===== src/rtl/ac_pkg.sv =====
`default_nettype none
// ============================================================================
//  Module      : ac_pkg
//  Description : Shared definitions for the Autoconfig host enumerator.
//                Holds the config page address, register offsets, FSM state
//                encodings and the size-code decoder.
//  Revision    : 1.0  initial release
// ============================================================================
package ac_pkg;

    // A23:A16 of the Autoconfig page
    localparam logic [7:0] E8_PAGE = 8'hE8;

    // Register offsets on A6:A1
    localparam logic [5:0] ER_TYPE = 6'h00;   // $00 type nibble
    localparam logic [5:0] ER_SIZE = 6'h01;   // $02 size nibble
    localparam logic [5:0] BASE_HI = 6'h24;   // $48 base A23:A20, configures
    localparam logic [5:0] BASE_LO = 6'h25;   // $4A base A19:A16
    localparam logic [5:0] SHUTUP  = 6'h26;   // $4C shut-up

    // Enumeration FSM
    typedef enum logic [2:0] {
        ST_IDLE    = 3'd0,
        ST_RD_TYPE = 3'd1,
        ST_RD_SIZE = 3'd2,
        ST_ALLOC   = 3'd3,
        ST_WR_LO   = 3'd4,
        ST_WR_HI   = 3'd5,
        ST_WR_SHUT = 3'd6,
        ST_DONE    = 3'd7
    } ac_state_e;

    // Bus-cycle sequencer
    typedef enum logic [2:0] {
        BC_IDLE    = 3'd0,
        BC_SETUP   = 3'd1,
        BC_STROBE  = 3'd2,
        BC_WAIT    = 3'd3,
        BC_RELEASE = 3'd4
    } bc_state_e;

    // Size code (D_i[2:0] from $02, not inverted) to 64KB units
    function automatic logic [8:0] size_units(input logic [2:0] code);
        logic [8:0] units;
        case (code)
            3'b000:  units = 9'd128;
            3'b001:  units = 9'd1;
            3'b010:  units = 9'd2;
            3'b011:  units = 9'd4;
            3'b100:  units = 9'd8;
            3'b101:  units = 9'd16;
            3'b110:  units = 9'd32;
            default: units = 9'd64;
        endcase
        return units;
    endfunction

endpackage
`default_nettype wire


===== src/rtl/autoconfig_host_if.sv =====
`default_nettype none
// ============================================================================
//  Module      : autoconfig_host_if
//  Description : Zorro II expansion-bus signals seen by the Autoconfig host.
//                master : host side (drives address, strobe, write data,
//                         _configout; receives D_i and DTACK)
//                slave  : board/responder side
//  Revision    : 1.0  initial release
// ============================================================================
interface autoconfig_host_if;
    logic [7:0] AH;          // A23:A16
    logic [5:0] AL;          // A6:A1
    logic       RW;          // 1=read, 0=write
    logic       _UDS;        // upper data strobe, active low
    logic [3:0] D_o;         // write data D15:D12
    logic       data_oe;     // D_o drive enable
    logic [3:0] D_i;         // read data D15:D12
    logic       DTACK;       // cycle acknowledge, positive logic
    logic       _configout;  // first board's _CONFIG_IN

    modport master (
        output AH, AL, RW, _UDS, D_o, data_oe, _configout,
        input  D_i, DTACK
    );

    modport slave (
        input  AH, AL, RW, _UDS, D_o, data_oe, _configout,
        output D_i, DTACK
    );
endinterface
`default_nettype wire


===== src/rtl/autoconfig_bus_cycle.sv =====
`default_nettype none
// ============================================================================
//  Module      : autoconfig_bus_cycle
//  Description : Runs one config-page bus cycle:
//                SETUP -> STROBE -> WAIT (>=2 clk) -> RELEASE -> IDLE.
//                Ports: CLK, _RST (async active low); req/rw/al/wdata start
//                a cycle; ack or timeout pulse for one clock at its end,
//                rdata holds the sampled D_i; bus = host-side bus signals
//                (_configout is left to the parent).
//  Revision    : 1.0  initial release
// ============================================================================
module autoconfig_bus_cycle
    import ac_pkg::*;
#(
    parameter int TIMEOUT = 16
) (
    input  wire logic        CLK,
    input  wire logic        _RST,
    input  wire logic        req,
    input  wire logic        rw,
    input  wire logic [5:0]  al,
    input  wire logic [3:0]  wdata,
    output logic             ack,
    output logic             timeout,
    output logic [3:0]       rdata,
    autoconfig_host_if.master bus
);

    localparam int TW = $clog2(TIMEOUT + 1);

    bc_state_e       state_q, state_d;
    logic [7:0]      ah_q, ah_d;
    logic [5:0]      al_q, al_d;
    logic            rw_q, rw_d;
    logic            uds_n_q, uds_n_d;
    logic [3:0]      do_q, do_d;
    logic            oe_q, oe_d;
    logic [TW-1:0]   tcnt_q, tcnt_d;     // clocks since STROBE
    logic            to_q, to_d;         // current cycle ended by timeout
    logic [3:0]      rdata_q, rdata_d;
    logic            ack_q, ack_d;
    logic            timeout_q, timeout_d;

    always_comb begin
        state_d   = state_q;
        ah_d      = ah_q;
        al_d      = al_q;
        rw_d      = rw_q;
        uds_n_d   = uds_n_q;
        do_d      = do_q;
        oe_d      = oe_q;
        tcnt_d    = tcnt_q;
        to_d      = to_q;
        rdata_d   = rdata_q;
        ack_d     = 1'b0;
        timeout_d = 1'b0;
        case (state_q)
            BC_IDLE: begin
                if (req) begin
                    ah_d    = E8_PAGE;
                    al_d    = al;
                    rw_d    = rw;
                    do_d    = wdata;
                    oe_d    = ~rw;
                    state_d = BC_SETUP;
                end
            end
            BC_SETUP: begin
                uds_n_d = 1'b0;
                tcnt_d  = '0;
                state_d = BC_STROBE;
            end
            BC_STROBE: begin
                tcnt_d  = tcnt_q + TW'(1);
                state_d = BC_WAIT;
            end
            BC_WAIT: begin
                // DTACK is only honoured from the second WAIT clock on,
                // which keeps the strobe low for at least two WAIT clocks.
                if ((tcnt_q >= TW'(2)) && bus.DTACK) begin
                    rdata_d = bus.D_i;
                    uds_n_d = 1'b1;
                    to_d    = 1'b0;
                    state_d = BC_RELEASE;
                end else if (tcnt_q == TW'(TIMEOUT - 1)) begin
                    uds_n_d = 1'b1;
                    to_d    = 1'b1;
                    state_d = BC_RELEASE;
                end else begin
                    tcnt_d  = tcnt_q + TW'(1);
                end
            end
            BC_RELEASE: begin
                rw_d      = 1'b1;
                oe_d      = 1'b0;
                ack_d     = ~to_q;
                timeout_d = to_q;
                state_d   = BC_IDLE;
            end
            default: begin
                state_d = BC_IDLE;
            end
        endcase
    end

    always_ff @(posedge CLK or negedge _RST) begin
        if (!_RST) begin
            state_q   <= BC_IDLE;
            ah_q      <= '0;
            al_q      <= '0;
            rw_q      <= 1'b1;
            uds_n_q   <= 1'b1;
            do_q      <= '0;
            oe_q      <= 1'b0;
            tcnt_q    <= '0;
            to_q      <= 1'b0;
            rdata_q   <= '0;
            ack_q     <= 1'b0;
            timeout_q <= 1'b0;
        end else begin
            state_q   <= state_d;
            ah_q      <= ah_d;
            al_q      <= al_d;
            rw_q      <= rw_d;
            uds_n_q   <= uds_n_d;
            do_q      <= do_d;
            oe_q      <= oe_d;
            tcnt_q    <= tcnt_d;
            to_q      <= to_d;
            rdata_q   <= rdata_d;
            ack_q     <= ack_d;
            timeout_q <= timeout_d;
        end
    end

    assign bus.AH      = ah_q;
    assign bus.AL      = al_q;
    assign bus.RW      = rw_q;
    assign bus._UDS    = uds_n_q;
    assign bus.D_o     = do_q;
    assign bus.data_oe = oe_q;
    assign ack         = ack_q;
    assign timeout     = timeout_q;
    assign rdata       = rdata_q;

endmodule
`default_nettype wire


===== src/rtl/autoconfig_host.sv =====
`default_nettype none
// ============================================================================
//  Module      : autoconfig_host
//  Description : Host-side Autoconfig enumerator for Zorro II boards.
//                Walks the _CONFIG chain, reads type/size of each board,
//                assigns a naturally aligned base from the memory pool or
//                shuts the board up when the pool cannot hold it.
//                Ports: CLK, _RST (async active low); start (1-clk pulse);
//                busy, done, board_count, shut_count status;
//                bus = expansion-bus signals (master side).
//  Revision    : 1.0  initial release
// ============================================================================
module autoconfig_host
    import ac_pkg::*;
#(
    parameter int         TIMEOUT    = 16,
    parameter logic [7:0] POOL_BASE  = 8'h20,
    parameter logic [8:0] POOL_TOP   = 9'h0A0,
    parameter int         MAX_BOARDS = 8
) (
    input  wire logic        CLK,
    input  wire logic        _RST,
    input  wire logic        start,
    output logic             busy,
    output logic             done,
    output logic [3:0]       board_count,
    output logic [3:0]       shut_count,
    autoconfig_host_if.master bus
);

    ac_state_e   state_q, state_d;
    logic        req_q, req_d;
    logic        rw_q, rw_d;
    logic [5:0]  al_q, al_d;
    logic [3:0]  wdata_q, wdata_d;
    logic [8:0]  next_free_q, next_free_d;
    logic [8:0]  base_q, base_d;
    logic [8:0]  size_q, size_d;
    logic [3:0]  board_count_q, board_count_d;
    logic [3:0]  shut_count_q, shut_count_d;
    logic        busy_q, busy_d;
    logic        done_q, done_d;
    logic        configout_n_q, configout_n_d;

    logic        bc_ack;
    logic        bc_timeout;
    logic [3:0]  bc_rdata;

    autoconfig_bus_cycle #(
        .TIMEOUT (TIMEOUT)
    ) u_bus_cycle (
        .CLK     (CLK),
        ._RST    (_RST),
        .req     (req_q),
        .rw      (rw_q),
        .al      (al_q),
        .wdata   (wdata_q),
        .ack     (bc_ack),
        .timeout (bc_timeout),
        .rdata   (bc_rdata),
        .bus     (bus)
    );

    // Allocator: round next_free up to a multiple of the (power-of-two) size.
    // 9-bit arithmetic cannot wrap here; anything at or above 9'h100 is
    // outside the pool and is shut up.
    logic [8:0] w_base;
    logic [8:0] w_end;
    logic       w_fits;
    logic [4:0] w_seen;
    logic       w_last;

    assign w_base = (next_free_q + size_q - 9'd1) & ~(size_q - 9'd1);
    assign w_end  = w_base + size_q;
    assign w_fits = ~w_base[8] && (w_end <= POOL_TOP);
    // Boards handled including the one whose final write just completed
    assign w_seen = {1'b0, board_count_q} + {1'b0, shut_count_q} + 5'd1;
    assign w_last = (w_seen >= 5'(MAX_BOARDS));

    always_comb begin
        state_d       = state_q;
        req_d         = 1'b0;
        rw_d          = rw_q;
        al_d          = al_q;
        wdata_d       = wdata_q;
        next_free_d   = next_free_q;
        base_d        = base_q;
        size_d        = size_q;
        board_count_d = board_count_q;
        shut_count_d  = shut_count_q;
        configout_n_d = configout_n_q;
        case (state_q)
            ST_IDLE, ST_DONE: begin
                if (start) begin
                    board_count_d = '0;
                    shut_count_d  = '0;
                    next_free_d   = {1'b0, POOL_BASE};
                    configout_n_d = 1'b0;
                    req_d         = 1'b1;
                    rw_d          = 1'b1;
                    al_d          = ER_TYPE;
                    wdata_d       = '0;
                    state_d       = ST_RD_TYPE;
                end
            end
            ST_RD_TYPE: begin
                if (bc_timeout) begin
                    state_d = ST_DONE;
                end else if (bc_ack) begin
                    if (bc_rdata[3:2] != 2'b11) begin
                        state_d = ST_DONE;
                    end else begin
                        req_d   = 1'b1;
                        rw_d    = 1'b1;
                        al_d    = ER_SIZE;
                        wdata_d = '0;
                        state_d = ST_RD_SIZE;
                    end
                end
            end
            ST_RD_SIZE: begin
                if (bc_timeout) begin
                    state_d = ST_DONE;
                end else if (bc_ack) begin
                    size_d  = size_units(bc_rdata[2:0]);
                    state_d = ST_ALLOC;
                end
            end
            ST_ALLOC: begin
                req_d = 1'b1;
                rw_d  = 1'b0;
                if (w_fits) begin
                    base_d  = w_base;
                    al_d    = BASE_LO;
                    wdata_d = w_base[3:0];
                    state_d = ST_WR_LO;
                end else begin
                    al_d    = SHUTUP;
                    wdata_d = '0;
                    state_d = ST_WR_SHUT;
                end
            end
            ST_WR_LO: begin
                if (bc_timeout) begin
                    state_d = ST_DONE;
                end else if (bc_ack) begin
                    // The $48 write configures the board, so it goes last
                    req_d   = 1'b1;
                    rw_d    = 1'b0;
                    al_d    = BASE_HI;
                    wdata_d = base_q[7:4];
                    state_d = ST_WR_HI;
                end
            end
            ST_WR_HI, ST_WR_SHUT: begin
                if (bc_timeout) begin
                    state_d = ST_DONE;
                end else if (bc_ack) begin
                    if (state_q == ST_WR_HI) begin
                        next_free_d   = base_q + size_q;
                        board_count_d = board_count_q + 4'd1;
                    end else begin
                        shut_count_d  = shut_count_q + 4'd1;
                    end
                    if (w_last) begin
                        state_d = ST_DONE;
                    end else begin
                        req_d   = 1'b1;
                        rw_d    = 1'b1;
                        al_d    = ER_TYPE;
                        wdata_d = '0;
                        state_d = ST_RD_TYPE;
                    end
                end
            end
            default: begin
                state_d = ST_IDLE;
            end
        endcase
        busy_d = (state_d != ST_IDLE) && (state_d != ST_DONE);
        done_d = (state_d == ST_DONE);
    end

    always_ff @(posedge CLK or negedge _RST) begin
        if (!_RST) begin
            state_q       <= ST_IDLE;
            req_q         <= 1'b0;
            rw_q          <= 1'b1;
            al_q          <= '0;
            wdata_q       <= '0;
            next_free_q   <= {1'b0, POOL_BASE};
            base_q        <= '0;
            size_q        <= '0;
            board_count_q <= '0;
            shut_count_q  <= '0;
            busy_q        <= 1'b0;
            done_q        <= 1'b0;
            configout_n_q <= 1'b1;
        end else begin
            state_q       <= state_d;
            req_q         <= req_d;
            rw_q          <= rw_d;
            al_q          <= al_d;
            wdata_q       <= wdata_d;
            next_free_q   <= next_free_d;
            base_q        <= base_d;
            size_q        <= size_d;
            board_count_q <= board_count_d;
            shut_count_q  <= shut_count_d;
            busy_q        <= busy_d;
            done_q        <= done_d;
            configout_n_q <= configout_n_d;
        end
    end

    assign busy           = busy_q;
    assign done           = done_q;
    assign board_count    = board_count_q;
    assign shut_count     = shut_count_q;
    assign bus._configout = configout_n_q;

endmodule
`default_nettype wire


===== src/flat_wrapper.sv =====
// flat-port wrapper written by rule: the top's interface ports become plain ports
module autoconfig_host_flat import ac_pkg::*;
#(
    parameter int         TIMEOUT    = 16,
    parameter logic [7:0] POOL_BASE  = 8'h20,
    parameter logic [8:0] POOL_TOP   = 9'h0A0,
    parameter int         MAX_BOARDS = 8
)
  (CLK, _RST, start, busy, done, board_count, shut_count, bus_AH, bus_AL, bus_RW, bus__UDS, bus_D_o, bus_data_oe, bus__configout, bus_D_i, bus_DTACK);
  autoconfig_host_if bus_i ();
  input  wire logic CLK;
  input  wire logic _RST;
  input  wire logic start;
  output logic busy;
  output logic done;
  output logic [3:0] board_count;
  output logic [3:0] shut_count;
  output wire logic [$bits(bus_i.AH)-1:0] bus_AH;
  output wire logic [$bits(bus_i.AL)-1:0] bus_AL;
  output wire logic [$bits(bus_i.RW)-1:0] bus_RW;
  output wire logic [$bits(bus_i._UDS)-1:0] bus__UDS;
  output wire logic [$bits(bus_i.D_o)-1:0] bus_D_o;
  output wire logic [$bits(bus_i.data_oe)-1:0] bus_data_oe;
  output wire logic [$bits(bus_i._configout)-1:0] bus__configout;
  input wire logic [$bits(bus_i.D_i)-1:0] bus_D_i;
  input wire logic [$bits(bus_i.DTACK)-1:0] bus_DTACK;
  assign bus_AH = bus_i.AH;
  assign bus_AL = bus_i.AL;
  assign bus_RW = bus_i.RW;
  assign bus__UDS = bus_i._UDS;
  assign bus_D_o = bus_i.D_o;
  assign bus_data_oe = bus_i.data_oe;
  assign bus__configout = bus_i._configout;
  assign bus_i.D_i = bus_D_i;
  assign bus_i.DTACK = bus_DTACK;
  autoconfig_host #(.TIMEOUT(TIMEOUT), .POOL_BASE(POOL_BASE), .POOL_TOP(POOL_TOP), .MAX_BOARDS(MAX_BOARDS)) u_core (.CLK(CLK), ._RST(_RST), .start(start), .busy(busy), .done(done), .board_count(board_count), .shut_count(shut_count), .bus(bus_i));
endmodule

===== config.mk =====
export PLATFORM = ihp-sg13g2
export DESIGN_NAME = autoconfig_host_flat
export DESIGN_NICKNAME = d
export VERILOG_FILES = /design/src/rtl/ac_pkg.sv /design/src/rtl/autoconfig_host_if.sv /design/src/rtl/autoconfig_bus_cycle.sv /design/src/rtl/autoconfig_host.sv /design/src/flat_wrapper.sv
export SDC_FILE = /design/constraint.sdc
export NUM_CORES = 1
export LEC_CHECK = 0
export BUFFER_PORTS_ARGS = -buffer_cell sg13g2_buf_2
export CORE_UTILIZATION = 45
export DETAILED_ROUTE_END_ITERATION = 8
export PLACE_DENSITY_LB_ADDON = 0.12
export REMOVE_ABC_BUFFERS = 1
export SYNTH_ARGS = -nofsm -noshare
export SYNTH_HDL_FRONTEND = slang
export SYNTH_SLANG_ARGS = --single-unit

===== constraint.sdc =====
create_clock -name CLK -period 4.35 [get_ports CLK]
set_input_delay 1.305 -clock CLK [delete_from_list [all_inputs] [get_ports CLK]]
set_output_delay 1.305 -clock CLK [all_outputs]
set_load 0.01 [all_outputs]

==> results of run 1 <==
flip-flops by register name, summed over array words and instances (netlist names), 3 cells and up:
signal	flops
u_core.al_q	3
u_core.base_q	9
u_core.board_count	4
u_core.next_free_q	9
u_core.shut_count	4
u_core.size_q	8
u_core.state_q	3
u_core.u_bus_cycle.bus.AL	3
u_core.u_bus_cycle.bus.D_o	4
u_core.u_bus_cycle.rdata	4
u_core.u_bus_cycle.state_q	3
u_core.u_bus_cycle.tcnt_q	5
u_core.wdata_q	4
logic make-up after synthesis:
group	share of synthesized area, %
simple gates	22.5
flops	40.6
mux	3.69
other cells	0.0802
compound gates	17.3
buf+inv	10.4
xor+xnor	5.45
cells in the mapped netlist, drive strengths merged:
cell / number / area (sq um)
dfrbpq: 75 / 3670
a22oi: 17 / 184
and3: 6 / 76.2
o21ai: 71 / 644
nand2b: 13 / 123
nor2b: 11 / 99.8
and2: 12 / 109
nor2: 54 / 406
nand4: 6 / 65.3
a221oi: 7 / 102
or4: 2 / 29.0
inv: 42 / 232
tielo: 1 / 7.26
nor4: 9 / 120
and4: 1 / 14.5
nand3: 23 / 209
nand2: 62 / 457
mux2: 18 / 334
nand3b: 3 / 38.1
or3: 2 / 25.4
xor2: 12 / 174
or2: 12 / 109
buf: 59 / 711
a21o: 23 / 292
nor3: 16 / 152
a21oi: 37 / 341
xnor2: 22 / 319
power breakdown:
group | switching, mW | total [mW] | internal [mW]
clock | 0.240 | 0.793 | 0.553
sequential | 0.133 | 1.33 | 1.20
combinational | 0.488 | 0.848 | 0.360
final timing paths:
| check | start | to | slack (ns) | cells after the start |
|---|---|---|---|---|
| worst min-delay path | u_core.u_bus_cycle.to_q$_DFFE_PN0P_ | u_core.u_bus_cycle.ack$_DFF_PN0_ | 0.27 | 1 |
| worst max-delay path | u_core.size_q[1]$_DFFE_PN0P_ | u_core.base_q[1]$_DFFE_PN0P_ | 1.56 | 15 |
| max in group asynchronous | _RST | u_core.size_q[7]$_DFFE_PN0P_ | 2.34 | 4 |
| min in group asynchronous | _RST | u_core.u_bus_cycle.tcnt_q[0]$_DFFE_PN0P_ | 1.24 | 1 |
| worst min register to register | u_core.u_bus_cycle.to_q$_DFFE_PN0P_ | u_core.u_bus_cycle.ack$_DFF_PN0_ | 0.27 | 1 |
| worst max register to register | u_core.size_q[1]$_DFFE_PN0P_ | u_core.base_q[1]$_DFFE_PN0P_ | 1.56 | 15 |
layer usage:
| layer | GRT usage (%) | vias to the layer above | routed length (um) |
|---|---|---|---|
| Metal3 | 10.7 | 82 | 6470 |
| Metal1 | - | 2215 | - |
| Metal5 | 0 | - | 0 |
| Metal4 | 0 | 0 | 299 |
| Metal2 | 18.0 | 1843 | 8730 |
per-stage QoR:
step | util, % | std cells | power [mW] | cell area (sq um)
after floorplan | - | 562 | 1.92 | 8380
after global placement | 45.5 | 636 | 2.17 | 8970
after detailed placement | 45.5 | 636 | 2.18 | 8970
after CTS | 49.4 | 658 | 2.99 | 9750
after global routing | 49.4 | 658 | 3.15 | 9750
final | 49.4 | 658 | 2.97 | 9750
final cells by class:
type / count / area (sq um)
Timing Repair Buffer: 74 / 597
Clock inverter: 5 / 27.2
Sequential cell: 75 / 3670
Fill cell: 1183 / 9990
Multi-Input combinational cell: 439 / 4430
Tie cell: 6 / 43.5
Inverter: 42 / 232
Clock buffer: 17 / 749
worst max-delay path, delay by kind of cell (launching register included):
kind            cells  cell delay [ns]
flops               1             0.19
compound gates      5             0.69
buf+inv             3             0.48
mux                 2             0.42
xor+xnor            1             0.26
simple gates        4             0.63
==> impl_metrics.csv, run 1 <==
group,metric,value,unit
place,place_hpwl,11.8,mm
cells_and_area,final_cell_mix,"dfrbpq_1 (75), o21ai_1 (71), nand2_1 (60)",
route,ant_nets,0,
route,vias,4140,
cells_and_area,antennaDiodeCount,0,
global_route,grt_start_max_net_pins,17,
route,first_pass_iters,4,
clocking,htreeDepth,4,
worst_setup_path,cp.required,4.53,ns
place,gp_congestion,0.495,
sta,min_period_over_period,64.2,%
clocking,clock_latency,0.29,ns
worst_setup_path,critPathMostFrequentCell,"buf_1",
floorplan,die_y,177,um
outcome,violations,"max-fanout violations",
place,portBuffers,33,
worst_setup_path,crit_path_cell_trace,"buf_1 -> buf_1 -> a21oi_1 -> or4_1 -> nand3_1 -> a221oi_1 -> xnor2_1 -> mux2_2 -> o21ai_1 -> and3_2 -> o21ai_1 -> a22oi_1 -> nor2_2 -> buf_1 -> mux2_2",
floorplan,nWellTaps,0,
sta,slew_violations,0,
global_route,grt_usage,6.97,%
sta,skew,0.00585,ns
clocking,cts_tree,"built",
sta,hold_viol_final,0,
clocking,clock-sinks,75,
sta,rsz0062_at_grt,"false",
synthesis,post_synth_inst_count,616,
floorplan,io_pins,40,
synthesis,synth_seq_cells,75,
global_route,grt_pass1_vias,4165,
worst_setup_path,crit_arrival,2.97,ns
cells_and_area,fin_nets,663,
place,pre_cts_slack,1.57,ns
outcome,status,"finished with violations",
floorplan,rows,37,
sta,setup_viol,0,
worst_setup_path,critical_path.max_stage_delay,0.27,ns
worst_setup_path,path_class,"flop to flop",
floorplan,core_area,19700,sq um
sta,drv_fanout,1,
synthesis,ys_seq_area_share,40.6,%
worst_setup_path,path_max_fanout,8,
clocking,cts_root_buf,"buf_8",
sta,fin_ws,1.56,ns
floorplan,die_w,177,um
route,routed_wl,15.5,mm
route,viasPerCell,6.29,
clocking,ctsResizeCount,0,
power,power_density,305,nW/um^2
clocking,path_clk_slew,0.03,ns
sta,tns,0,ns
sta,relSlewSlack,75.5,%
clocking,post-cts-setup-buffers,0,
cells_and_area,layout-drive-gt1-share,10.3,%
global_route,grt_overflow,0,
worst_setup_path,slowest_stage,"a22oi_1",
global_route,antenna_found_initial,0,
worst_setup_path,end_kind,"flop",
floorplan,initial_core_util,45.9,%
sta,worst_pin_slew,0.613,ns
clocking,clock_path_buffers,2,
route,wl_per_cell,23.6,um
synthesis,avgSynthCellArea,14.7,sq um
synthesis,ys_warn_count,1,
power,peakVddDrop,2940,uV
cells_and_area,final_common_cell,"dfrbpq_1",
synthesis,synth_cell_types,40,
min_path,hold_path_class,"flop to flop",
worst_setup_path,start_kind,"flop",
synthesis,synth_area,9050,sq um
route,drt_iter0_drc,241,
power,leakage,673,nW
sta,post-route-min-period,2.79,ns
sta,whs,0.269,ns
global_route,grt_pass1_wl,25.5,mm
clocking,cts_buffers,17,
cells_and_area,area_growth,7.72,%
clocking,cts-hold-fix-buffers,0,
sta,fmax,358,MHz
floorplan,die_area,31300,sq um
route,drc_errors,0,
run,max-cap-violations,0,
Note: power is estimated with default switching activity, not from simulation.
==> run 2, diff against run 1 <==
==> constraint.sdc (replaced) <==
create_clock -name CLK -period 2.88 [get_ports CLK]
set_input_delay 0.864 -clock CLK [delete_from_list [all_inputs] [get_ports CLK]]
set_output_delay 0.864 -clock CLK [all_outputs]
set_load 0.01 [all_outputs]
==> impl_metrics.csv, run 2 (same netlist as run 1, synthesis figures left out) <==
group,metric,value,unit
cells_and_area,fin_cells,663,
worst_setup_path,critPathMostFrequentCell,"buf_1",
cells_and_area,final_cell_mix,"dfrbpq_1 (75), o21ai_1 (71), nand2_1 (60)",
place,place_hpwl,12.3,mm
route,first_pass_iters,4,
sta,skew,0.00391,ns
cells_and_area,antennaDiodeCount,0,
place,dp_cells,641,
worst_setup_path,path_max_fanout,8,
power,peakVddDrop,23800,uV
floorplan,die_w,177,um
global_route,grt_overflow,0,
cells_and_area,largest_registers,"u_core.base_q x9, u_core.next_free_q x9, u_core.size_q x8",
route,drt_iter0_drc,230,
sta,hold_viol_final,0,
clocking,clock_latency,0.29,ns
sta,min_period_over_period,88.9,%
global_route,grt_usage,7.14,%
sta,relSlewSlack,75.3,%
cells_and_area,area_growth,8.14,%
outcome,violations,"max-fanout violations",
route,wl_per_cell,23.8,um
power,p_int,3.19,mW
clocking,cts-hold-fix-buffers,0,
power,power_density,458,nW/um^2
clocking,clock-sinks,75,
global_route,antenna_found_initial,0,
route,drc_errors,0,
clocking,htreeDepth,4,
power,switchingPower,1.29,mW
worst_setup_path,path_class,"flop to flop",
clocking,cts_buffers,17,
power,comb_power_share,28.7,%
floorplan,io_pins,40,
clocking,post-cts-setup-buffers,0,
power,leakage,674,nW
floorplan,initial_core_util,45.9,%
power,switching_share,28.8,%
sta,rsz0062_at_grt,"false",
worst_setup_path,path_buf_inv,3,
cells_and_area,fin_nets,668,
worst_setup_path,critical_path.max_stage_delay,0.23,ns
global_route,grt_pass1_vias,4272,
clocking,clock_path_buffers,2,
sta,setup_viol,0,
worst_setup_path,cp_top_family,"compound AO/OA/AOI/OAI gates",
sta,slew_violations,0,
route,ant_nets,0,
worst_setup_path,crit_arrival,2.74,ns
power,p_clk_share,26.4,%
floorplan,core_area,19700,sq um
cells_and_area,final_common_cell,"dfrbpq_1",
sta,worst_pin_slew,0.618,ns
worst_setup_path,crit_path_cell_trace,"buf_1 -> or2_1 -> a221oi_1 -> a21oi_1 -> a22oi_1 -> a21oi_1 -> mux2_1 -> a21o_1 -> nand4_1 -> o21ai_1 -> a22oi_1 -> nor2_2 -> buf_1 -> buf_1 -> a21o_1",
outcome,status,"finished with violations",
worst_setup_path,slowest_stage,"dfrbpq_1",
clocking,cts_tree,"built",
global_route,grt_pass1_wl,26.2,mm
run,max-cap-violations,0,
route,routed_wl,15.8,mm
place,portBuffers,33,
floorplan,die_area,31300,sq um
clocking,ctsResizeCount,0,
floorplan,die_y,177,um
worst_setup_path,cp.required,3.05,ns
route,viasPerCell,6.36,
floorplan,rows,37,
worst_setup_path,start_kind,"flop",
global_route,grt_start_max_net_pins,17,
clocking,cts_root_buf,"buf_8",
cells_and_area,layout-drive-gt1-share,10.4,%
power,pwr-share-seq,44.9,%
clocking,path_clk_slew,0.03,ns
floorplan,nWellTaps,0,
sta,fmax,391,MHz
worst_setup_path,end_kind,"flop",
sta,drv_fanout,1,
sta,tns,0,ns
route,vias,4218,
sta,post-route-min-period,2.56,ns
place,gp_congestion,0.493,
min_path,hold_path_class,"flop to flop",
cells_and_area,fillerInstances,1179,
==> run 2: cell count changes in the layout (fill, tap and decap cells not counted) <==
cell	before	now
buf_1	41	45
buf_2	33	34
==> run 2: routing by layer <==
layer / wire (um) / global-route usage [%] / up-vias
Metal2: 8770 / 18.4 / 1929
Metal4: 383 / 0.0869 / 0
Metal1: - / - / 2217
Metal3: 6630 / 10.9 / 72
Metal5: 0 / 0 / -
==> run 2: metrics by stage <==
stage / hold slack [ns] / total power [mW] / setup WS [ns] / util, % / area (sq um)
after global routing: 0.303 / 4.75 / 0.00900 / 49.6 / 9790
final: 0.275 / 4.49 / 0.319 / 49.6 / 9790
after detailed placement: 0.270 / 3.31 / 0.322 / 45.7 / 9010
after global placement: 0.270 / 3.27 / 0.410 / 45.7 / 9010
after CTS: 0.279 / 4.51 / 0.303 / 49.6 / 9790
after floorplan: 0.242 / 2.90 / 0.570 / - / 8380
==> run 2: final cells by class <==
cell class / instances / area (sq um) / area share, %
timing repair buffer: 79 / 635 / 6.49
tie: 6 / 43.5 / 0.445
multi-input combinational: 439 / 4430 / 45.2
sequential: 75 / 3670 / 37.5
clock inverter: 5 / 27.2 / 0.278
clock buffer: 17 / 749 / 7.66
inverter: 42 / 232 / 2.37
==> run 2: worst register-to-register path, stage by stage, from the launching register on <==
cell and delay, ns:
dfrbpq_1 0.23, buf_1 0.12, or2_1 0.19, a221oi_1 0.16
a21oi_1 0.12, a22oi_1 0.23, a21oi_1 0.14, mux2_1 0.16
a21o_1 0.15, nand4_1 0.16, o21ai_1 0.13, a22oi_1 0.10
nor2_2 0.07, buf_1 0.22, buf_1 0.15, a21o_1 0.11
==> run 2: final timing paths <==
path | startpoint | to | slack (ns) | cells after the start
setup / recovery | u_core.size_q[0]$_DFFE_PN0P_ | u_core.wdata_q[3]$_DFFE_PN0P_ | 0.32 | 15
hold / removal | u_core.u_bus_cycle.to_q$_DFFE_PN0P_ | u_core.u_bus_cycle.ack$_DFF_PN0_ | 0.28 | 1
setup reg to reg | u_core.size_q[0]$_DFFE_PN0P_ | u_core.wdata_q[3]$_DFFE_PN0P_ | 0.32 | 15
hold reg to reg | u_core.u_bus_cycle.to_q$_DFFE_PN0P_ | u_core.u_bus_cycle.ack$_DFF_PN0_ | 0.28 | 1
max in group asynchronous | _RST | u_core.base_q[2]$_DFFE_PN0P_ | 1.37 | 4
min in group asynchronous | _RST | u_core.u_bus_cycle.tcnt_q[0]$_DFFE_PN0P_ | 0.80 | 1
==> run 2: power groups by stage <==
stage	clock network, mW	logic, mW	registers [mW]
3_3_place_gp	0	1.25	2.02
2_1_floorplan	0	0.872	2.03
6_report	1.18	1.29	2.01
5_1_grt	1.25	1.45	2.05
3_5_place_dp	0	1.28	2.03
4_1_cts	1.21	1.29	2.02
==> run 3, diff against run 2 <==
--- a/config.mk
+++ b/config.mk
@@ -6,6 +6,7 @@
 export NUM_CORES = 1
 export LEC_CHECK = 0
 export BUFFER_PORTS_ARGS = -buffer_cell sg13g2_buf_2
+export CORE_ASPECT_RATIO = 1.5
 export CORE_UTILIZATION = 45
 export DETAILED_ROUTE_END_ITERATION = 8
 export PLACE_DENSITY_LB_ADDON = 0.12
==> impl_metrics.csv, run 3 (same netlist as run 1, synthesis figures left out) <==
group,metric,value,unit
outcome,status,"finished with violations",
outcome,violations,"max-fanout violations",
place,gp_congestion,0.491,
global_route,grt_pass1_vias,4151,
route,drc_errors,0,
sta,setup_viol,0,
floorplan,die_area,31500,sq um
power,switchingPower,1.31,mW
clocking,post-cts-setup-buffers,0,
sta,relSlewSlack,73.8,%
worst_setup_path,startpoint,"u_core.size_q[0]$_DFFE_PN0P_",
worst_setup_path,crit_arrival,2.74,ns
clocking,cts-hold-fix-buffers,0,
floorplan,rows,45,
sta,fin_ws,0.309,ns
floorplan,die_y,209,um
route,drt_iter0_drc,345,
clocking,ctsResizeCount,0,
sta,post-route-min-period,2.57,ns
clocking,path_clk_slew,0.03,ns
route,viasPerCell,6.62,
run,max-cap-violations,0,
route,wl_per_cell,25.0,um
worst_setup_path,worst_r2r_path_depth,14,
cells_and_area,post-route-util,49.8,%
cells_and_area,final_common_cell,"dfrbpq_1",
power,switching_share,29.1,%
worst_setup_path,slowest_stage,"xnor2_1",
route,dr.max_layer_used,"Metal4",
sta,skew,0.00861,ns
floorplan,core_area,19600,sq um
power,peakVddDrop,6010,uV
cells_and_area,antennaDiodeCount,0,
route,routed_wl,16.4,mm
global_route,antenna_found_initial,0,
sta,tns,0,ns
worst_setup_path,cp.required,3.05,ns
sta,min_period_over_period,89.3,%
route,ant_nets,0,
power,power_density,462,nW/um^2
cells_and_area,fillerInstances,1143,
power,p_int,3.19,mW
floorplan,nWellTaps,0,
clocking,clock_latency,0.30,ns
place,dpl_cell_area,8970,sq um
worst_setup_path,crit-reg2reg-launch,"u_core.size_q[0]$_DFFE_PN0P_",
sta,worst_pin_slew,0.656,ns
cells_and_area,layout-drive-gt1-share,10.3,%
sta,slew_violations,0,
worst_setup_path,end_kind,"flop",
place,pre_cts_slack,0.349,ns
clocking,cts_tree,"built",
sta,whs,0.269,ns
min_path,hold_path_class,"flop to flop",
min_path,min_delay_path_depth,1,
power,leakage,670,nW
clocking,cts_root_buf,"buf_8",
power,p_clk_share,26.4,%
min_path,hold_start,"u_core.u_bus_cycle.to_q$_DFFE_PN0P_",
worst_setup_path,cp_top_family,"simple AND/OR/NAND/NOR gates",
floorplan,io_pins,40,
global_route,grt_start_max_net_pins,17,
route,vias,4355,
worst_setup_path,critical_path.max_stage_delay,0.31,ns
cells_and_area,final_cell_mix,"dfrbpq_1 (75), o21ai_1 (71), nand2_1 (60)",
clocking,htreeDepth,4,
clocking,clock-sinks,75,
place,place_hpwl,12.8,mm
global_route,grt_pass1_wl,26.5,mm
worst_setup_path,start_kind,"flop",
worst_setup_path,path_class,"flop to flop",
route,first_pass_iters,4,
sta,hold_viol_final,0,
cells_and_area,final_area,9750,sq um
cells_and_area,fin_nets,663,
clocking,clock_path_buffers,2,
route,wl_metal2,9.59,mm
worst_setup_path,cp.depth,14,
sta,rsz0062_at_grt,"false",
worst_setup_path,path_max_fanout,8,
floorplan,initial_core_util,46.2,%
global_route,grt_usage,7.36,%
worst_setup_path,crit_path_cell_trace,"buf_1 -> or2_1 -> a22oi_1 -> a21oi_1 -> o21ai_1 -> xnor2_1 -> nand2_1 -> nand4_1 -> nand4_1 -> o21ai_1 -> a22oi_1 -> nor2_2 -> buf_1 -> mux2_2",
cells_and_area,multi_input_comb_area,4430,sq um
clocking,cts_buffers,17,
global_route,grt_overflow,0,
cells_and_area,largest_registers,"u_core.base_q x9, u_core.next_free_q x9, u_core.size_q x8",
sta,fmax,389,MHz
place,portBuffers,33,
floorplan,die_w,151,um
route,wl_metal4,844,um
worst_setup_path,path_buf_inv,2,
cells_and_area,area_growth,7.72,%
route,metal3_length,6.01,mm
cells_and_area,regArea,3670,sq um
sta,drv_fanout,1,
power,comb_power_share,28.9,%
power,pwr-share-seq,44.8,%
## run 3: area by class of cell
class	count	area share, %
Timing Repair Buffer	74	6.12
Inverter	42	2.38
Sequential cell	75	37.7
Clock inverter	5	0.279
Clock buffer	17	7.69
Tie cell	6	0.447
Multi-Input combinational cell	439	45.4
## run 3: final timing paths
| path | end | slack (ns) |
|---|---|---|
| max in group asynchronous | u_core.next_free_q[0]$_DFFE_PN0P_ | 1.49 |
| min reg2reg | u_core.u_bus_cycle.ack$_DFF_PN0_ | 0.27 |
| min in group asynchronous | u_core.state_q[2]$_DFF_PN0_ | 0.83 |
| max | u_core.base_q[0]$_DFFE_PN0P_ | 0.31 |
| max reg2reg | u_core.base_q[0]$_DFFE_PN0P_ | 0.31 |
| min | u_core.u_bus_cycle.ack$_DFF_PN0_ | 0.27 |
## run 3: metrics by stage
step | power [mW] | instances
4_1_cts | 4.54 | 658
2_1_floorplan | 2.90 | 562
5_1_grt | 4.77 | 658
3_5_place_dp | 3.33 | 636
6_report | 4.51 | 658
3_3_place_gp | 3.30 | 636
## run 3: routing by layer
layer / GRT usage, % / vias up
Metal1: - / 2207
Metal2: 20.6 / 2001
Metal3: 9.87 / 147
Metal4: 0.130 / 0
Metal5: 0 / -
## run 3: power by group through the flow
| stage | Sequential (mW) | Combinational (mW) | Clock (mW) |
|---|---|---|---|
| after global routing | 2.05 | 1.47 | 1.25 |
| after floorplan | 2.03 | 0.872 | 0 |
| after global placement | 2.03 | 1.28 | 0 |
| after CTS | 2.02 | 1.31 | 1.21 |
| after detailed placement | 2.03 | 1.30 | 0 |
| final | 2.02 | 1.30 | 1.19 |
